This design was run with a modified .lib file in place of the original IHP SG13G2 PDK's. Gate delays, capacitances and power were changed (see the excerpt below), so these are not the results of the original IHP SG13G2. The PDK's .lef, .gds and wire RC files are unchanged.

**config.mk**
```make
export PLATFORM = ihp-sg13g2
export DESIGN_NAME = nibble_serial_adder
export DESIGN_NICKNAME = d
export VERILOG_FILES = /design/src/rtl/nibble_serial_adder.sv
export SDC_FILE = /design/constraint.sdc
export NUM_CORES = 1
export LEC_CHECK = 0
export ABC_AREA = 0
export BUFFER_PORTS_ARGS = -buffer_cell sg13g2_buf_2
export CORE_ASPECT_RATIO = 2
export CORE_MARGIN = 35
export CORE_UTILIZATION = 40
export DETAILED_ROUTE_END_ITERATION = 8
export LIB_FILES = /design/modified/sg13g2_stdcell_typ_1p20V_25C.lib
export PLACE_DENSITY = 0.66
export SYNTH_ARGS = -nofsm -noshare
export SYNTH_HDL_FRONTEND = slang
export SYNTH_HIERARCHICAL = 1
export SYNTH_SLANG_ARGS = --single-unit
```
**constraint.sdc**
```tcl
create_clock -name clk -period 1.64 [get_ports clk]
set_clock_uncertainty 0.15 [all_clocks]
set_input_delay 0.41 -clock clk [delete_from_list [all_inputs] [get_ports clk]]
set_output_delay 0.41 -clock clk [all_outputs]
set_load 0.02 [all_outputs]
```
**src/rtl/nibble_serial_adder.sv**
```systemverilog
// ----------------------------------------------------------------------------
// nibble_serial_adder
//
// Sequential WIDTH-bit adder/subtractor built around one 4-bit adder slice.
// An operand pair is captured on a valid/ready input handshake. The slice then
// processes one nibble per cycle, LSB nibble first, with the carry held in a
// flop between cycles. The assembled result is offered with carry and signed
// overflow on a valid/ready output handshake. This trades latency
// (WIDTH/4 cycles) for a narrow adder in wide datapaths.
//
// Parameters
//   WIDTH      operand/result width; must be a multiple of 4 and >= 4
//
// Ports
//   clk        rising-edge clock
//   rst_n      asynchronous active-low reset
//   in_valid   operand pair and mode are valid
//   in_ready   block can accept an operand pair (high only in IDLE)
//   a, b       operands (two's complement or unsigned)
//   carry_in   carry into nibble 0 for add; ignored for sub
//   sub        0: a + b + carry_in, 1: a - b computed as a + ~b + 1
//   out_valid  result is valid (high only in DONE)
//   out_ready  consumer accepts the result
//   sum        result
//   carry_out  carry out of bit WIDTH-1 (for sub: 1 = no borrow)
//   overflow   signed overflow of the operation
//   busy       high whenever the block is not IDLE
// ----------------------------------------------------------------------------

// 4-bit adder slice: {cout, sum} = a + b + cin.
module nibble_adder (
    input  logic [3:0] a,
    input  logic [3:0] b,
    input  logic       cin,
    output logic [3:0] sum,
    output logic       cout
);

    assign {cout, sum} = {1'b0, a} + {1'b0, b} + {4'b0000, cin};

endmodule

module nibble_serial_adder #(
    parameter int WIDTH = 16
) (
    input  logic             clk,
    input  logic             rst_n,
    input  logic             in_valid,
    output logic             in_ready,
    input  logic [WIDTH-1:0] a,
    input  logic [WIDTH-1:0] b,
    input  logic             carry_in,
    input  logic             sub,
    output logic             out_valid,
    input  logic             out_ready,
    output logic [WIDTH-1:0] sum,
    output logic             carry_out,
    output logic             overflow,
    output logic             busy
);

    localparam int NIBBLES = WIDTH / 4;
    // A one-nibble datapath still needs a 1-bit counter to stay legal.
    localparam int IDX_W = (NIBBLES > 1) ? $clog2(NIBBLES) : 1;
    localparam logic [IDX_W-1:0] LAST_IDX = IDX_W'(NIBBLES - 1);

    if ((WIDTH % 4 != 0) || (WIDTH < 4)) begin : g_bad_width
        $error("nibble_serial_adder: WIDTH must be a multiple of 4 and >= 4");
    end

    typedef enum logic [1:0] {
        IDLE,
        RUN,
        DONE
    } state_t;

    state_t           state;
    logic [IDX_W-1:0] idx;
    logic             carry;     // carry between nibbles
    logic [WIDTH-1:0] op_a;      // shifts right 4 bits per RUN cycle
    logic [WIDTH-1:0] op_b;      // already inverted for sub
    logic             sa;        // sign of A
    logic             sb;        // sign of the effective B (~b for sub)

    logic [3:0]       slice_sum;
    logic             slice_cout;

    nibble_adder u_slice (
        .a    (op_a[3:0]),
        .b    (op_b[3:0]),
        .cin  (carry),
        .sum  (slice_sum),
        .cout (slice_cout)
    );

    // Handshake flags are decoded straight from the state register, so they
    // are glitch-free and change only on clock edges (or reset).
    assign in_ready  = (state == IDLE);
    assign busy      = (state != IDLE);
    assign out_valid = (state == DONE);

    always_ff @(posedge clk or negedge rst_n) begin
        if (!rst_n) begin
            // NOTE: the result registers are reset along with the control
            // state because they are visible outputs with defined reset
            // values; operand registers are reset only to keep the whole
            // block in a known state.
            state     <= IDLE;
            idx       <= '0;
            carry     <= 1'b0;
            op_a      <= '0;
            op_b      <= '0;
            sa        <= 1'b0;
            sb        <= 1'b0;
            sum       <= '0;
            carry_out <= 1'b0;
            overflow  <= 1'b0;
        end else begin
            // NOTE: every register here uses <= so all updates see the
            // pre-edge values; a blocking = would let later statements
            // observe half-updated state and break the nibble pipeline.
            case (state)
                IDLE: begin
                    if (in_valid) begin
                        op_a  <= a;
                        op_b  <= sub ? ~b : b;
                        // Subtraction is a + ~b + 1, so the +1 enters as the
                        // initial carry and carry_in is ignored.
                        carry <= sub | carry_in;
                        sa    <= a[WIDTH-1];
                        sb    <= sub ? ~b[WIDTH-1] : b[WIDTH-1];
                        idx   <= '0;
                        state <= RUN;
                    end
                end

                RUN: begin
                    // Nibble idx of the result comes from the slice this cycle.
                    for (int i = 0; i < NIBBLES; i++) begin
                        if (idx == IDX_W'(i)) begin
                            sum[4*i +: 4] <= slice_sum;
                        end
                    end
                    carry <= slice_cout;
                    op_a  <= op_a >> 4;
                    op_b  <= op_b >> 4;
                    idx   <= idx + 1'b1;
                    if (idx == LAST_IDX) begin
                        carry_out <= slice_cout;
                        // Signed overflow: both operands share a sign and the
                        // result's sign (final slice MSB) differs from it.
                        overflow  <= (sa == sb) && (slice_sum[3] != sa);
                        state     <= DONE;
                    end
                end

                DONE: begin
                    if (out_ready) begin
                        state <= IDLE;
                    end
                end

                default: state <= IDLE;
            endcase
        end
    end

endmodule

```
**ihp-sg13g2_excerpts/config.mk**
```make
# Excerpt of ihp-sg13g2/config.mk
# A value set with ?= is a default, which the design's own settings replace.
export DONT_USE_CELLS += \
sg13g2_lgcp_1 \
sg13g2_sighold \
sg13g2_slgcp_1 \
sg13g2_dfrbp_2
export CORE_MARGIN ?= 17.5
export PLACE_DENSITY ?= 0.65
export MIN_ROUTING_LAYER    ?= Metal2
export MAX_ROUTING_LAYER    ?= Metal5
```
**ihp-sg13g2_excerpts/tech.lef**
```lef
# Excerpt of ihp-sg13g2/lef/sg13g2_tech.lef
LAYER Metal2
  TYPE ROUTING ;
  DIRECTION VERTICAL ;
  PITCH 0.48 ;
  WIDTH 0.20 ;
END Metal2
LAYER Metal3
  TYPE ROUTING ;
  DIRECTION HORIZONTAL ;
  PITCH 0.42 ;
  WIDTH 0.20 ;
END Metal3
LAYER Metal4
  TYPE ROUTING ;
  DIRECTION VERTICAL ;
  PITCH 0.48 ;
  WIDTH 0.20 ;
END Metal4
LAYER Metal5
  TYPE ROUTING ;
  DIRECTION HORIZONTAL ;
  PITCH 0.42 ;
  WIDTH 0.20 ;
END Metal5
# Excerpt of ihp-sg13g2/lef/sg13g2_stdcell.lef
SITE CoreSite
  CLASS CORE ;
  SIZE 0.48 BY 3.78 ;
END CoreSite
```
**ihp-sg13g2_excerpts/setRC.tcl**
```tcl
# Excerpt of ihp-sg13g2/setRC.tcl
# kohm/um and pF/um, for estimates until the routed wires are extracted.
set_layer_rc -layer Metal2 -resistance 2.53519E-03 -capacitance 1.69121E-04
set_layer_rc -layer Metal3 -resistance 1.54329E-03 -capacitance 1.82832E-04
set_layer_rc -layer Metal4 -resistance 6.31424E-04 -capacitance 1.66454E-04
set_layer_rc -layer Metal5 -resistance 6.84051E-04 -capacitance 8.57431E-05
set_wire_rc -signal -resistance 2.07259E-03 -capacitance 1.73072E-04
set_wire_rc -clock -resistance 2.48603E-03 -capacitance 1.44812E-04
```
**ihp-sg13g2_excerpts/modified/cells.lib**
```liberty
/* modified .lib: these are not the original PDK's values */
/* An excerpt, not the whole library; the values are the modified ones that the flow read. It holds,
   for a selection of cell families, the type with the most total area after synthesis (run 1). It
   also covers part of the worst setup path after layout (run 1). Some of that path's arcs have
   their delay table, with only the index points near the path's slews and loads. The other tables
   are samples, cut to their first index points. Everything else is left out. */
/* /design/modified/sg13g2_stdcell_typ_1p20V_25C.lib (modified) */
library (sg13g2_stdcell_typ_1p20V_25C) {
  delay_model : table_lookup;
  capacitive_load_unit (1,pf);
  leakage_power_unit : "1pW";
  time_unit : "1ns";
  voltage_unit : "1V";
  nom_voltage : 1.2;
  power_lut_template (POWER_7x7ds1) {
    variable_1 : input_transition_time;
    variable_2 : total_output_net_capacitance;
  }
  lu_table_template (TIMING_DELAY_7x7ds1) {
    variable_1 : input_net_transition;
    variable_2 : total_output_net_capacitance;
  }
  power_lut_template (passive_POWER_7x1ds1) {
    variable_1 : input_transition_time;
  }
  cell (sg13g2_a22oi_1) {
    area : 10.8486;
    cell_leakage_power : 69.4325;
    pin (Y) {
      direction : "output";
      function : "!((A1*A2)+(B1*B2))";
      max_capacitance : 0.3;
      timing () {
        related_pin : "A1";
        timing_sense : negative_unate;
        timing_type : combinational;
        cell_rise (TIMING_DELAY_7x7ds1) {
          index_1 ("0.0186, 0.0966");
          index_2 ("0.001, 0.0234");
          values ( \
            "0.0508308, 0.174417", \
            "0.0771063, 0.205725" \
          );
        }
      }
    }
    pin (A1) {
      direction : "input";
      capacitance : 0.00291739;
    }
    pin (A2) {
      direction : "input";
      capacitance : 0.00290995;
    }
    pin (B1) {
      direction : "input";
      capacitance : 0.0028556;
    }
    pin (B2) {
      direction : "input";
      capacitance : 0.00283447;
    }
  }
  cell (sg13g2_and2_1) {
    area : 9.072;
    cell_leakage_power : 67.4289;
    pin (X) {
      direction : "output";
      function : "(A*B)";
      max_capacitance : 0.3;
      timing () {
        related_pin : "A";
        timing_sense : positive_unate;
        timing_type : combinational;
        cell_rise (TIMING_DELAY_7x7ds1) {
          index_1 ("0.0186, 0.0966");
          index_2 ("0.001, 0.0234");
          values ( \
            "0.0881757, 0.179659", \
            "0.130988, 0.223766" \
          );
        }
      }
    }
    pin (A) {
      direction : "input";
      capacitance : 0.00325448;
    }
    pin (B) {
      direction : "input";
      capacitance : 0.00324623;
    }
  }
  cell (sg13g2_buf_2) {
    area : 9.072;
    pin (X) {
      direction : "output";
      function : "A";
      max_capacitance : 0.6;
      timing () {
        related_pin : "A";
        timing_sense : positive_unate;
        timing_type : combinational;
        cell_rise (TIMING_DELAY_7x7ds1) {
          index_1 ("0.174, 0.3294");
          index_2 ("0.001, 0.0468");
          values ( \
            "0.116556, 0.188525", \
            "0.151264, 0.22742" \
          );
        }
      }
    }
    pin (A) {
      direction : "input";
      capacitance : 0.0024883;
    }
  }
  cell (sg13g2_buf_8) {
    area : 23.5872;
    cell_leakage_power : 477.956;
    pin (X) {
      direction : "output";
      function : "A";
      max_capacitance : 2.4;
    }
    pin (A) {
      direction : "input";
      capacitance : 0.00813749;
    }
  }
  cell (sg13g2_dfrbpq_1) {
    area : 48.9888;
    cell_leakage_power : 342.046;
    pin (Q) {
      direction : "output";
      function : "IQ";
      max_capacitance : 0.3;
      timing () {
        related_pin : "CLK";
        timing_sense : non_unate;
        timing_type : rising_edge;
        cell_fall (TIMING_DELAY_7x7ds1) {
          index_1 ("0.0186, 0.0966");
          index_2 ("0.0234, 0.039, 0.0648");
          values ( \
            "0.154747, 0.180361, 0.222636", \
            "0.182671, 0.208386, 0.250639" \
          );
        }
      }
    }
    pin (CLK) {
      direction : "input";
      capacitance : 0.00315744;
      internal_power () {
        rise_power (passive_POWER_7x1ds1) {
          index_1 ("0.0186, 0.0966, 0.174");
          values ( \
            "0.012041, 0.0116199, 0.0116487" \
          );
        }
      }
    }
    pin (D) {
      direction : "input";
      capacitance : 0.00161837;
    }
    pin (RESET_B) {
      direction : "input";
      capacitance : 0.00579879;
    }
    ff (IQ,IQN) {
      clear : "RESET_B'";
      clocked_on : "CLK";
      next_state : "D";
    }
  }
  cell (sg13g2_inv_1) {
    area : 5.4432;
    cell_leakage_power : 27.0914;
    pin (Y) {
      direction : "output";
      function : "!(A)";
      max_capacitance : 0.3;
      timing () {
        related_pin : "A";
        timing_sense : negative_unate;
        timing_type : combinational;
        cell_rise (TIMING_DELAY_7x7ds1) {
          index_1 ("0.0186, 0.0966");
          index_2 ("0.001, 0.0234");
          values ( \
            "0.0168631, 0.0696155", \
            "0.0326634, 0.104451" \
          );
        }
      }
    }
    pin (A) {
      direction : "input";
      capacitance : 0.00332624;
    }
  }
  cell (sg13g2_mux2_1) {
    area : 18.144;
    cell_leakage_power : 108.389;
    pin (X) {
      direction : "output";
      function : "(!S*A0)+(S*A1)";
      max_capacitance : 0.3;
      timing () {
        related_pin : "A0";
        timing_sense : positive_unate;
        timing_type : combinational;
        cell_rise (TIMING_DELAY_7x7ds1) {
          index_1 ("0.0186, 0.0966");
          index_2 ("0.001, 0.0234, 0.039");
          values ( \
            "0.0707639, 0.134018, 0.173778", \
            "0.102573, 0.166126, 0.205972" \
          );
        }
      }
      internal_power () {
        related_pin : "S";
        rise_power (POWER_7x7ds1) {
          index_1 ("0.0186, 0.0966");
          index_2 ("0.001, 0.0234, 0.039");
          values ( \
            "0.0153397, 0.015983, 0.0160294", \
            "0.0151854, 0.015796, 0.0158947" \
          );
        }
      }
    }
    pin (A0) {
      direction : "input";
      capacitance : 0.0030308;
    }
    pin (A1) {
      direction : "input";
      capacitance : 0.00314422;
    }
    pin (S) {
      direction : "input";
      capacitance : 0.00550484;
    }
  }
  cell (sg13g2_nand3_1) {
    area : 9.072;
    cell_leakage_power : 35.7458;
    pin (Y) {
      direction : "output";
      function : "!(A*B*C)";
      max_capacitance : 0.3;
      timing () {
        related_pin : "A";
        timing_sense : negative_unate;
        timing_type : combinational;
        cell_rise (TIMING_DELAY_7x7ds1) {
          index_1 ("0.0186, 0.0966");
          index_2 ("0.001, 0.0234");
          values ( \
            "0.0207511, 0.0724036", \
            "0.0399283, 0.107218" \
          );
        }
      }
      internal_power () {
        related_pin : "C";
        rise_power (POWER_7x7ds1) {
          index_1 ("0.0186, 0.0966, 0.174");
          index_2 ("0.001, 0.0234");
          values ( \
            "0.00284061, 0.00285501", \
            "0.00258418, 0.00272614", \
            "0.00265651, 0.00265801" \
          );
        }
      }
    }
    pin (A) {
      direction : "input";
      capacitance : 0.00311015;
    }
    pin (B) {
      direction : "input";
      capacitance : 0.00325025;
    }
    pin (C) {
      direction : "input";
      capacitance : 0.0032175;
    }
  }
  cell (sg13g2_nor2_2) {
    area : 10.8864;
    pin (Y) {
      direction : "output";
      function : "!(A+B)";
      max_capacitance : 0.3;
      timing () {
        related_pin : "B";
        timing_sense : negative_unate;
        timing_type : combinational;
        cell_rise (TIMING_DELAY_7x7ds1) {
          index_1 ("0.0186, 0.0966, 0.174");
          index_2 ("0.0234, 0.039");
          values ( \
            "0.135071, 0.197166", \
            "0.181209, 0.244698", \
            "0.219794, 0.288898" \
          );
        }
      }
    }
    pin (A) {
      direction : "input";
      capacitance : 0.00551315;
    }
    pin (B) {
      direction : "input";
      capacitance : 0.0053241;
    }
  }
  cell (sg13g2_nor3_2) {
    area : 16.3296;
    cell_leakage_power : 116.997;
    pin (Y) {
      direction : "output";
      function : "!(A+B+C)";
      max_capacitance : 0.6;
    }
    pin (A) {
      direction : "input";
      capacitance : 0.00547171;
    }
    pin (B) {
      direction : "input";
      capacitance : 0.00546421;
    }
    pin (C) {
      direction : "input";
      capacitance : 0.00529326;
    }
  }
  cell (sg13g2_o21ai_1) {
    area : 9.072;
    cell_leakage_power : 59.5208;
    pin (Y) {
      direction : "output";
      function : "!((A1+A2)*B1)";
      max_capacitance : 0.3;
      timing () {
        related_pin : "A1";
        timing_sense : negative_unate;
        timing_type : combinational;
        cell_rise (TIMING_DELAY_7x7ds1) {
          index_1 ("0.0186, 0.0966, 0.174");
          index_2 ("0.001, 0.0234, 0.039");
          values ( \
            "0.0748625, 0.250462, 0.370702", \
            "0.10679, 0.286756, 0.407313", \
            "0.12755, 0.317817, 0.438815" \
          );
        }
      }
    }
    pin (A1) {
      direction : "input";
      capacitance : 0.00428187;
    }
    pin (A2) {
      direction : "input";
      capacitance : 0.00424256;
    }
    pin (B1) {
      direction : "input";
      capacitance : 0.00407623;
    }
  }
  cell (sg13g2_or2_1) {
    area : 9.072;
    cell_leakage_power : 103.406;
    pin (X) {
      direction : "output";
      function : "(A+B)";
      max_capacitance : 0.3;
      timing () {
        related_pin : "A";
        timing_sense : positive_unate;
        timing_type : combinational;
        cell_rise (TIMING_DELAY_7x7ds1) {
          index_1 ("0.0186, 0.0966, 0.174");
          index_2 ("0.001, 0.0234");
          values ( \
            "0.0512937, 0.11133", \
            "0.0851127, 0.145625", \
            "0.106922, 0.168226" \
          );
        }
      }
    }
    pin (A) {
      direction : "input";
      capacitance : 0.00222187;
    }
    pin (B) {
      direction : "input";
      capacitance : 0.00206741;
    }
  }
  cell (sg13g2_xor2_1) {
    area : 14.5152;
    cell_leakage_power : 101.649;
    pin (X) {
      direction : "output";
      function : "(A^B)";
      max_capacitance : 0.3;
      timing () {
        related_pin : "A";
        timing_sense : non_unate;
        timing_type : combinational;
        cell_rise (TIMING_DELAY_7x7ds1) {
          index_1 ("0.0186, 0.0966");
          index_2 ("0.001, 0.0234, 0.039");
          values ( \
            "0.0587262, 0.190667, 0.281033", \
            "0.0873396, 0.223767, 0.314427" \
          );
        }
      }
    }
    pin (A) {
      direction : "input";
      capacitance : 0.0075263;
    }
    pin (B) {
      direction : "input";
      capacitance : 0.00672765;
    }
  }
}
```
Results with the modified .lib:
After elaboration in Yosys (flattened, before gate mapping)
Cells that the tools add are included.
- register bits after elaboration: 57
- input port bits: 38
- word-level logic and storage cells: 55
- $add $sub $neg: 3
- eq/ne operators: 10
- multiplexer cells: 14
- bitwise logic cells: 3
- reductions and logical operators: 12
- operators by type and width (operator ; count):
    one-hot mux 16 bit (2 select lines) ; 2
    2-to-1 mux 16 bit ; 3
    inverter 16 bit ; 1
    AND reduction 2 bit ; 6
    2-to-1 mux 2 bit ; 4
    equality test 2 bit (second input constant) ; 3
    one-hot mux 2 bit (3 select lines) ; 1
    adder 4 x 4 -> 5 bit ; 1
    adder 5 x 1 -> 5 bit ; 1
    equality test 2 x 1 -> 1 bit (second input constant) ; 2
    logical NOT 2 bit ; 2
    != test 2 bit (second input constant) ; 2
    one-hot mux 2 bit (2 select lines) ; 1
    nonzero test 2 bit ; 2
    AND reduction 3 bit ; 1
    adder 2 x 1 -> 2 bit (second input constant) ; 1
    2-to-1 mux 1 bit ; 2
    != test 2 x 1 -> 1 bit (second input constant) ; 1
    one-hot mux 1 bit (2 select lines) ; 1
    equality test 1 bit ; 1
    logical AND 1 bit ; 1
    != test 1 bit ; 1
    inverter 1 bit ; 1
    OR 1 bit ; 1

Logic depth before layout (Yosys ltp)
Gate-level depths: netlist (run 1).
- depth after elaboration: 4
- depth in mapped cells: 7

Modules after synthesis
The synthesis (run 1) kept the hierarchy.
- modules (own cells, without submodules) (module ; times used ; cells each ; area an instance (sq um) ; seq. area each (sq um)):
    nibble_serial_adder ; 1 ; 228 ; 4873.4 ; 2792.4
    nibble_adder ; 1 ; 21 ; 243.1 ; 0.0

Least setup slack after synthesis (run 1)
Ideal clock, no wire load.
- path kind: register to output
- start point: reg state[1]
- end point: out busy
- data arrival time: 0.665 ns
- data required time: 1.080 ns
- slack: 0.415 ns
- stages on the path, launching flop included: 5
- buffers on the path: 2
- cell sequence: dfrbpq_1 > buf_2 > nor2_2 > buf_1 > inv_1
- word-level cells in the longest chain between the ends: 1
- ends and longest elaborated chain (item ; line ; source):
    from (decl) ; 77 ; state_t state;
    from (signal assigned) ; 108 ; state <= IDLE;
    from (signal assigned) ; 133 ; state <= RUN;
    from (signal assigned) ; 153 ; state <= DONE;
    nonzero test 2 bit ; 99 ; assign busy = (state != IDLE);
    to (decl) ; 59 ; output logic busy
Every way passes these cells.

Worst setup path in the final report (run 1)
- start point: reg state[0]
- end point: out in_ready
- word-level cells in the longest chain between the ends: 1
- ends and longest elaborated chain (item ; line ; source):
    logical NOT 2 bit ; 98 ; assign in_ready = (state == IDLE);
    to (decl) ; 49 ; output logic in_ready,
Every way passes these cells.

Cells and area after synthesis (run 1), for the excerpt's cell types
- instances and area (cell ; count ; area (sq um)):
    dfrbpq_1 ; 57 ; 2792.4
    mux2_1 ; 46 ; 834.6
    nand3_1 ; 30 ; 272.2
    o21ai_1 ; 25 ; 226.8
    xor2_1 ; 15 ; 217.7
    nor3_2 ; 5 ; 81.6
    inv_1 ; 9 ; 49.0
    buf_8 ; 2 ; 47.2
    buf_2 ; 5 ; 45.4
    nor2_2 ; 4 ; 43.5
    a22oi_1 ; 2 ; 21.7
    and2_1 ; 2 ; 18.1
    or2_1 ; 2 ; 18.1
    other types (13) ; 45 ; 448.2
    all cells ; 249 ; 5116.5

Slew, load and delay along the final worst setup path (run 1)
Extracted parasitics: loads include the wires, and delays are computed at the effective capacitance, not at the whole load.
- path kind: register to output
- launch clock arrival: 0.2794 ns
- arcs (cell ; pins ; edge in and out ; wire delay to the input (ns) ; input slew (ns) ; load (pF) ; cell delay (ns)):
    dfrbpq_1 ; CLK->Q ; rise->fall ; 0.0000 ; 0.0252 ; 0.0356 ; 0.1768
    nor2_2 ; B->Y ; fall->rise ; 0.0007 ; 0.0848 ; 0.0316 ; 0.2069
    buf_2 ; A->X ; rise->rise ; 0.0002 ; 0.2000 ; 0.0257 ; 0.1613
- data arrival time: 0.8258 ns
- data required time: 1.0800 ns
- slack: 0.2542 ns

Results with the modified .lib:
==> tab_implementation.tex, run 1 <==
\begin{tabular}{lr}
\hline
Metric & Value \\
\hline
\multicolumn{2}{l}{\textbf{Logic synthesis}} \\
\quad Net count of the mapped netlist & 287 \\
\quad Sequential cell area fraction in the yosys report & 54.6\% \\
\quad Number of synthesized register bits & 57 \\
\quad Yosys warning total & 4 \\
\quad Syn Inst Count & 249 \\
\quad Syn Area/Cell & 20.5 sq um \\
\quad Netlist Area Pre-Place & 5120 sq um \\
\quad Synth cell types & 26 \\
\multicolumn{2}{l}{\textbf{Worst setup path}} \\
\quad Top delay family on crit path & simple AND/OR/NAND/NOR gates \\
\quad Worst-path fanout max & 6 \\
\quad Worst endpoint data arrival time & 0.83 ns \\
\quad Worst Path Class, Setup & reg2out \\
\quad Crit path buffers/inverters & 1 \\
\quad Kind of start point of the critical path & register \\
\quad Critical Path End Type & primary output \\
\quad Largest stage delay, worst path & 0.21 ns \\
\quad Critical Path RT & 1.08 ns \\
\quad Series of cell instances along the critical path & nor2\_2 -> buf\_2 \\
\quad Standard cell with the maximum stage delay on the critical path & sg13g2\_nor2\_2 \\
\multicolumn{2}{l}{\textbf{Clock network}} \\
\quad Latest clock arrival within the worst-skew pair & 0.28 ns \\
\quad Clock buffers created by TritonCTS & 17 \\
\quad Largest buffer count on any clock path & 2 \\
\quad Number of clock sinks seen by CTS & 57 \\
\quad Post-cts resize count & 0 \\
\quad CTS tree & done \\
\quad Post-CTS Repair Setup Buffers & 0 \\
\quad Clk root buf & sg13g2\_buf\_8 \\
\quad Clock-pin transition on the worst setup and hold timing paths & 0.03 ns \\
\quad Number of hold buffers added after CTS & 0 \\
\quad \# H-tree levels & 4 \\
\multicolumn{2}{l}{\textbf{Run status}} \\
\quad Failing checks & max-fanout violations \\
\quad Status & finished, violations left \\
\multicolumn{2}{l}{\textbf{Timing}} \\
\quad Clock period minus worst slack & 1.39 ns \\
\quad Count of final setup violators & 0 \\
\quad Unrepaired setup endpoints after global routing & no \\
\quad Share of the clock period used by the worst path & 84.5\% \\
\quad Final Max Slew Viols & 0 \\
\quad Measured slew at the worst slew-check pin & 0.368 ns \\
\quad Normalized max-slew margin & 85.3\% \\
\quad Total negative slack for setup checks & 0 ns \\
\quad Pins over their fanout limit & 1 \\
\quad Achievable clock frequency & 0.722 GHz \\
\quad Final Hold Violating Endpoints & 0 \\
\quad Worst Hold Slack & 0.0923 ns \\
\multicolumn{2}{l}{\textbf{Route}} \\
\quad Routed Antenna Nets & 0 \\
\quad 1st-pass router iterations & 4 \\
\quad Number of violations reported at the end of detailed-routing iteration 0 & 114 \\
\quad Length of routed Metal4 wiring & 217 um \\
\quad Overall via count from detail\_route & 1,975 \\
\quad Vias per inst & 5.74 \\
\quad Total wirelength of the detailed-routed design & 10,300 um \\
\quad Post-detailed-route DRC marker count & 0 \\
\quad Sum of routed wire segments on Metal2 & 6110 um \\
\quad WL Metal3 & 3960 um \\
\quad Average wire length per cell after detail routing & 29.9 um \\
\multicolumn{2}{l}{\textbf{Global route}} \\
\quad Maximum number of pins on one net before global-route repair & 17 \\
\quad Via count of the first global-routing pass & 2,124 \\
\quad Initial antenna violation count & 0 \\
\quad First-pass GRT wire length & 15,200 um \\
\quad GRT Residual Overflow & 0 \\
\quad Total Routing Usage GR & 4.25\% \\
\multicolumn{2}{l}{\textbf{Die}} \\
\quad Total number of placement rows & 41 \\
\quad Core Box Area & 12,300 sq um \\
\quad Number of tap instances & 0 \\
\quad Initial Util & 41.4\% \\
\quad Die Footprint & 34,500 sq um \\
\quad X dimension of the die & 150 um \\
\quad Die extent in y & 230 um \\
\quad Top-level I/O count & 59 \\
\multicolumn{2}{l}{\textbf{Place}} \\
\quad Cells after DPL & 320 \\
\quad Global placer's final weighted congestion & 0.504 \\
\quad I/O Buffers & 58 \\
\quad Half-perimeter wire length of the detailed placement result & 8330 um \\
\quad Post-Place Cell Area & 5730 sq um \\
\multicolumn{2}{l}{\textbf{Power}} \\
\quad Total power density per cell area & 1210 nW/um\^{}2 \\
\quad Overall power after layout & 7910 uW \\
\quad Worst voltage drop across the vdd grid & 7120 uV \\
\quad Static leakage & 0.206 uW \\
\multicolumn{2}{l}{\textbf{Final layout}} \\
\quad Diodes inserted & 0 \\
\quad Most common cell after layout, fill and taps aside & sg13g2\_buf\_2 \\
\quad Area growth from synthesis to final layout & 27.4\% \\
\quad Share of cells above drive strength 1 & 27.3\% \\
\quad Layout net count & 377 \\
\quad Post-route design area & 6520 sq um \\
\quad Non-filler cells in the finished layout & 344 \\
\quad Leading cell types in the layout, fill and taps excluded & 63 x sg13g2\_buf\_2, 57 x sg13g2\_dfrbpq\_1, 46 x sg13g2\_mux2\_1, 30 x sg13g2\_nand3\_1, 25 x sg13g2\_o21ai\_1 \\
\multicolumn{2}{l}{\textbf{Worst hold path}} \\
\quad Type of the worst min-delay path & reg2reg \\
\multicolumn{2}{l}{\textbf{Run}} \\
\quad Number of maximum-capacitance violations & 0 \\
\hline
\end{tabular}
## final cells by class
cell class	count	area, sq um
clock buffers	17	749
clock inverters	7	38.1
fillers	682	5830
inverters	9	49.0
multi-input cells	169	2120
flip-flops and latches	57	2790
repair buffers	85	764
## metal layers
metal / share of wire (%) / global-route usage, %
Metal5: 0 / 0
Metal2: 59 / 11.7
Metal3: 38 / 5.93
Metal4: 2.1 / 0
## synthesized netlist by cell type, drive strengths merged
cell type,instances,share of area [%]
a21oi,3,0.64
xor2,15,4.3
and2,2,0.35
inv,9,0.96
a22oi,2,0.42
a21o,1,0.25
nand3b,1,0.25
dfrbpq,57,55
buf,14,2.9
nand2,14,2.0
or2,2,0.35
nand2b,4,0.82
nor2b,2,0.43
o21ai,25,4.4
nor3,5,1.6
xnor2,10,2.8
mux2,46,16
nand3,30,5.3
nor2,7,1.3
## sequential cells by signal (all words and copies together) (netlist names)
signal / cells
idx: 2
sa: 1
op_a: 16
state: 2
op_b: 16
sb: 1
carry: 1
carry_out: 1
sum: 16
overflow: 1
## tightest hold or removal path: cells and delay by family, from the launching register on
kind             cells  cell delay [ns]
AND/OR/NAND/NOR      2             0.08
flip-flops           1             0.13
## through the flow
step / worst slack, ns / util [%]
detailed placement: 0.178 / 46.4
finish: 0.254 / 52.8
CTS: 0.220 / 52.8
global placement: 0.240 / 46.4
floorplan: 0.415 / -
global route: 0.164 / 52.8
## logic make-up after synthesis
family / count (synthesis) / synth area share, %
compound gates: 31 / 5.74
xor+xnor: 25 / 7.09
buf+inv: 23 / 3.90
flops: 57 / 54.6
mux: 46 / 16.3
simple gates: 67 / 12.4
## report_power, final
part           total, uW  internal, uW  switching [uW]
Clock               2020          1500             525
Combinational       2580          1530            1040
Sequential          3310          3020             292
## final timing paths
kind | slack (ns) | cells past startpoint | startpoint | endpoint
setup / recovery | 0.25 | 2 | state[0] | in_ready
hold / removal | 0.09 | 2 | op_b[9] | op_b[5]
setup reg to reg | 0.33 | 7 | op_a[0] | overflow
hold reg to reg | 0.09 | 2 | op_b[9] | op_b[5]
max in group asynchronous | 0.73 | 3 | rst_n | op_a[14]
min in group asynchronous | 0.31 | 2 | rst_n | op_a[1]
Power figures use the tool's default switching activity.
==> inputs of run 2 (changes only) <==
Settings changed: PLACE_DENSITY 0.66 to 0.68.
Clock period 1.64 ns to 1.15 ns, I/O delays scaled along.
Results with the modified .lib:
==> run 2 against run 1 <==
Compared with the run above: the run ends with max-fanout violations, negative setup slack unresolved; utilization grew 4.1 points; die area is the same; hold slack worse by 0.077 ns; global-route usage is 0.32 points higher; critical path depth unchanged; largest cell class unchanged.
==> tab_implementation.tex, run 2 (synthesized netlist as in run 1, its figures left out) <==
\begin{tabular}{lr}
\hline
Metric & Value \\
\hline
\multicolumn{2}{l}{\textbf{Run}} \\
\quad Number of maximum-capacitance violations & 0 \\
\multicolumn{2}{l}{\textbf{Power}} \\
\quad Worst voltage drop across the vdd grid & 4690 uV \\
\quad Static leakage & 0.198 uW \\
\quad Total power density per cell area & 1690 nW/um\^{}2 \\
\multicolumn{2}{l}{\textbf{Run status}} \\
\quad Status & finished, violations left \\
\quad Failing checks & max-fanout violations, negative setup slack \\
\multicolumn{2}{l}{\textbf{Final layout}} \\
\quad Post-route design area & 7030 sq um \\
\quad Final design utilization & 56.9\% \\
\quad Diodes inserted & 0 \\
\quad Leading cell types in the layout, fill and taps excluded & 69 x sg13g2\_buf\_2, 51 x sg13g2\_dfrbpq\_1, 46 x sg13g2\_mux2\_1, 44 x sg13g2\_buf\_1, 30 x sg13g2\_nand3\_1 \\
\quad Layout net count & 414 \\
\quad Registers with the most flip-flops & op\_a: 16 flops, op\_b: 16 flops, sum: 16 flops \\
\quad Share of cells above drive strength 1 & 31.6\% \\
\quad Most common cell after layout, fill and taps aside & sg13g2\_buf\_2 \\
\quad Area growth from synthesis to final layout & 37.3\% \\
\multicolumn{2}{l}{\textbf{Global route}} \\
\quad Via count of the first global-routing pass & 2,336 \\
\quad Initial antenna violation count & 0 \\
\quad Maximum number of pins on one net before global-route repair & 17 \\
\quad GRT Residual Overflow & 0 \\
\quad Total Routing Usage GR & 4.56\% \\
\quad First-pass GRT wire length & 16,400 um \\
\multicolumn{2}{l}{\textbf{Worst setup path}} \\
\quad Kind of start point of the critical path & register \\
\quad Worst endpoint data arrival time & 0.74 ns \\
\quad Worst-path fanout max & 5 \\
\quad Number of cell instances on the worst register-to-register path & 7 \\
\quad Worst Path Class, Setup & reg2out \\
\quad Critical Path RT & 0.71 ns \\
\quad Critical Path End Type & primary output \\
\multicolumn{2}{l}{\textbf{Clock network}} \\
\quad Clock-pin transition on the worst setup and hold timing paths & 0.03 ns \\
\quad Latest clock arrival within the worst-skew pair & 0.28 ns \\
\quad Clock buffers created by TritonCTS & 17 \\
\quad Largest buffer count on any clock path & 2 \\
\quad Clk root buf & sg13g2\_buf\_8 \\
\quad CTS tree & done \\
\quad Number of clock sinks seen by CTS & 57 \\
\quad \# H-tree levels & 4 \\
\multicolumn{2}{l}{\textbf{Timing}} \\
\quad Clock period minus worst slack & 1.18 ns \\
\quad Final setup margin & -0.0302 ns \\
\quad Share of the clock period used by the worst path & 103\% \\
\quad Pins over their fanout limit & 1 \\
\quad Measured slew at the worst slew-check pin & 0.293 ns \\
\quad Worst Hold Slack & 0.0156 ns \\
\quad Achievable clock frequency & 0.847 GHz \\
\quad Final Hold Violating Endpoints & 0 \\
\quad Normalized max-slew margin & 88.3\% \\
\quad Count of final setup violators & 3 \\
\quad Unrepaired setup endpoints after global routing & yes \\
\quad Final Max Slew Viols & 0 \\
\multicolumn{2}{l}{\textbf{Route}} \\
\quad Top routing layer in use & Metal4 \\
\quad Total wirelength of the detailed-routed design & 10,800 um \\
\quad Vias per inst & 5.70 \\
\quad WL Metal3 & 4010 um \\
\quad Post-detailed-route DRC marker count & 0 \\
\quad Overall via count from detail\_route & 2,219 \\
\quad Number of violations reported at the end of detailed-routing iteration 0 & 141 \\
\quad Sum of routed wire segments on Metal2 & 6490 um \\
\quad Routed Antenna Nets & 0 \\
\quad Length of routed Metal4 wiring & 277 um \\
\quad 1st-pass router iterations & 4 \\
\quad Average wire length per cell after detail routing & 27.7 um \\
\multicolumn{2}{l}{\textbf{Die}} \\
\quad Core Box Area & 12,300 sq um \\
\quad Total number of placement rows & 41 \\
\quad X dimension of the die & 150 um \\
\quad Die Footprint & 34,500 sq um \\
\quad Initial Util & 41.4\% \\
\quad Die extent in y & 230 um \\
\quad Top-level I/O count & 59 \\
\quad Number of tap instances & 0 \\
\multicolumn{2}{l}{\textbf{Place}} \\
\quad Post-Place Cell Area & 6030 sq um \\
\quad Half-perimeter wire length of the detailed placement result & 8740 um \\
\quad Global placer's final weighted congestion & 0.501 \\
\quad I/O Buffers & 58 \\
\multicolumn{2}{l}{\textbf{Worst hold path}} \\
\quad Number of instances on the worst hold path & 3 \\
\quad Type of the worst min-delay path & in2reg \\
\hline
\end{tabular}
## run 2: cell count changes in the layout (fill, tap and decap cells not counted), sizes merged
cell	change
dlygate4sd3	+1
buf	+44
## run 2: worst max-delay path, cell delays in order (launching register included)
cell	delay, ns
sg13g2_dfrbpq_2	0.15
sg13g2_nor2_2	0.16
sg13g2_buf_2	0.15
## run 2: routing by layer
metal | track usage, % | up-vias
Metal4 | 0 | 0
Metal3 | 5.89 | 50
Metal5 | 0 | -
Metal2 | 13.1 | 991
Metal1 | - | 1178
## run 2: path summary, 6_finish.rpt
path                          start        to  slack, ns
setup reg to reg              carry  overflow      -0.02
max in group asynchronous     rst_n  op_a[15]       0.50
setup / recovery           state[1]  in_ready      -0.03
hold reg to reg            op_b[11]   op_b[7]       0.09
min in group asynchronous     rst_n    sum[4]       0.07
hold / removal                a[13]  op_a[13]       0.02
## run 2: power by group
part / internal, uW / switching, uW
logic: 2530 / 1650
registers: 4330 / 350
clock network: 2220 / 804
## run 2: area by class of cell
class | count | area [sq um]
clock buffers | 25 | 807
clock inverters | 7 | 38.1
fillers | 656 | 5320
inverters | 9 | 49.0
multi-input cells | 169 | 2140
flip-flops and latches | 57 | 2800
repair buffers | 122 | 1190
## run 2: per-stage QoR
step	cells	setup slack, ns	total power, uW	TNS (ns)
after floorplan	249	0.00661	7600	0
after global placement	347	-0.0379	8650	-0.284
after detailed placement	347	-0.0371	8720	-0.364
after CTS	387	-0.0590	11900	-0.132
after global routing	389	-0.120	12400	-0.982
final	389	-0.0302	11900	-0.0800
## run 2: what timing repair did
action / CTS / global route
resized for setup: 6 / 11
pin swaps: 2 / 6
setup endpoints to repair: 6 / 43
hold buffers: 1 / 0
setup buffers: 7 / 6
gates cloned: 0 / 0
endpoints found under the hold margin: 1 / 0
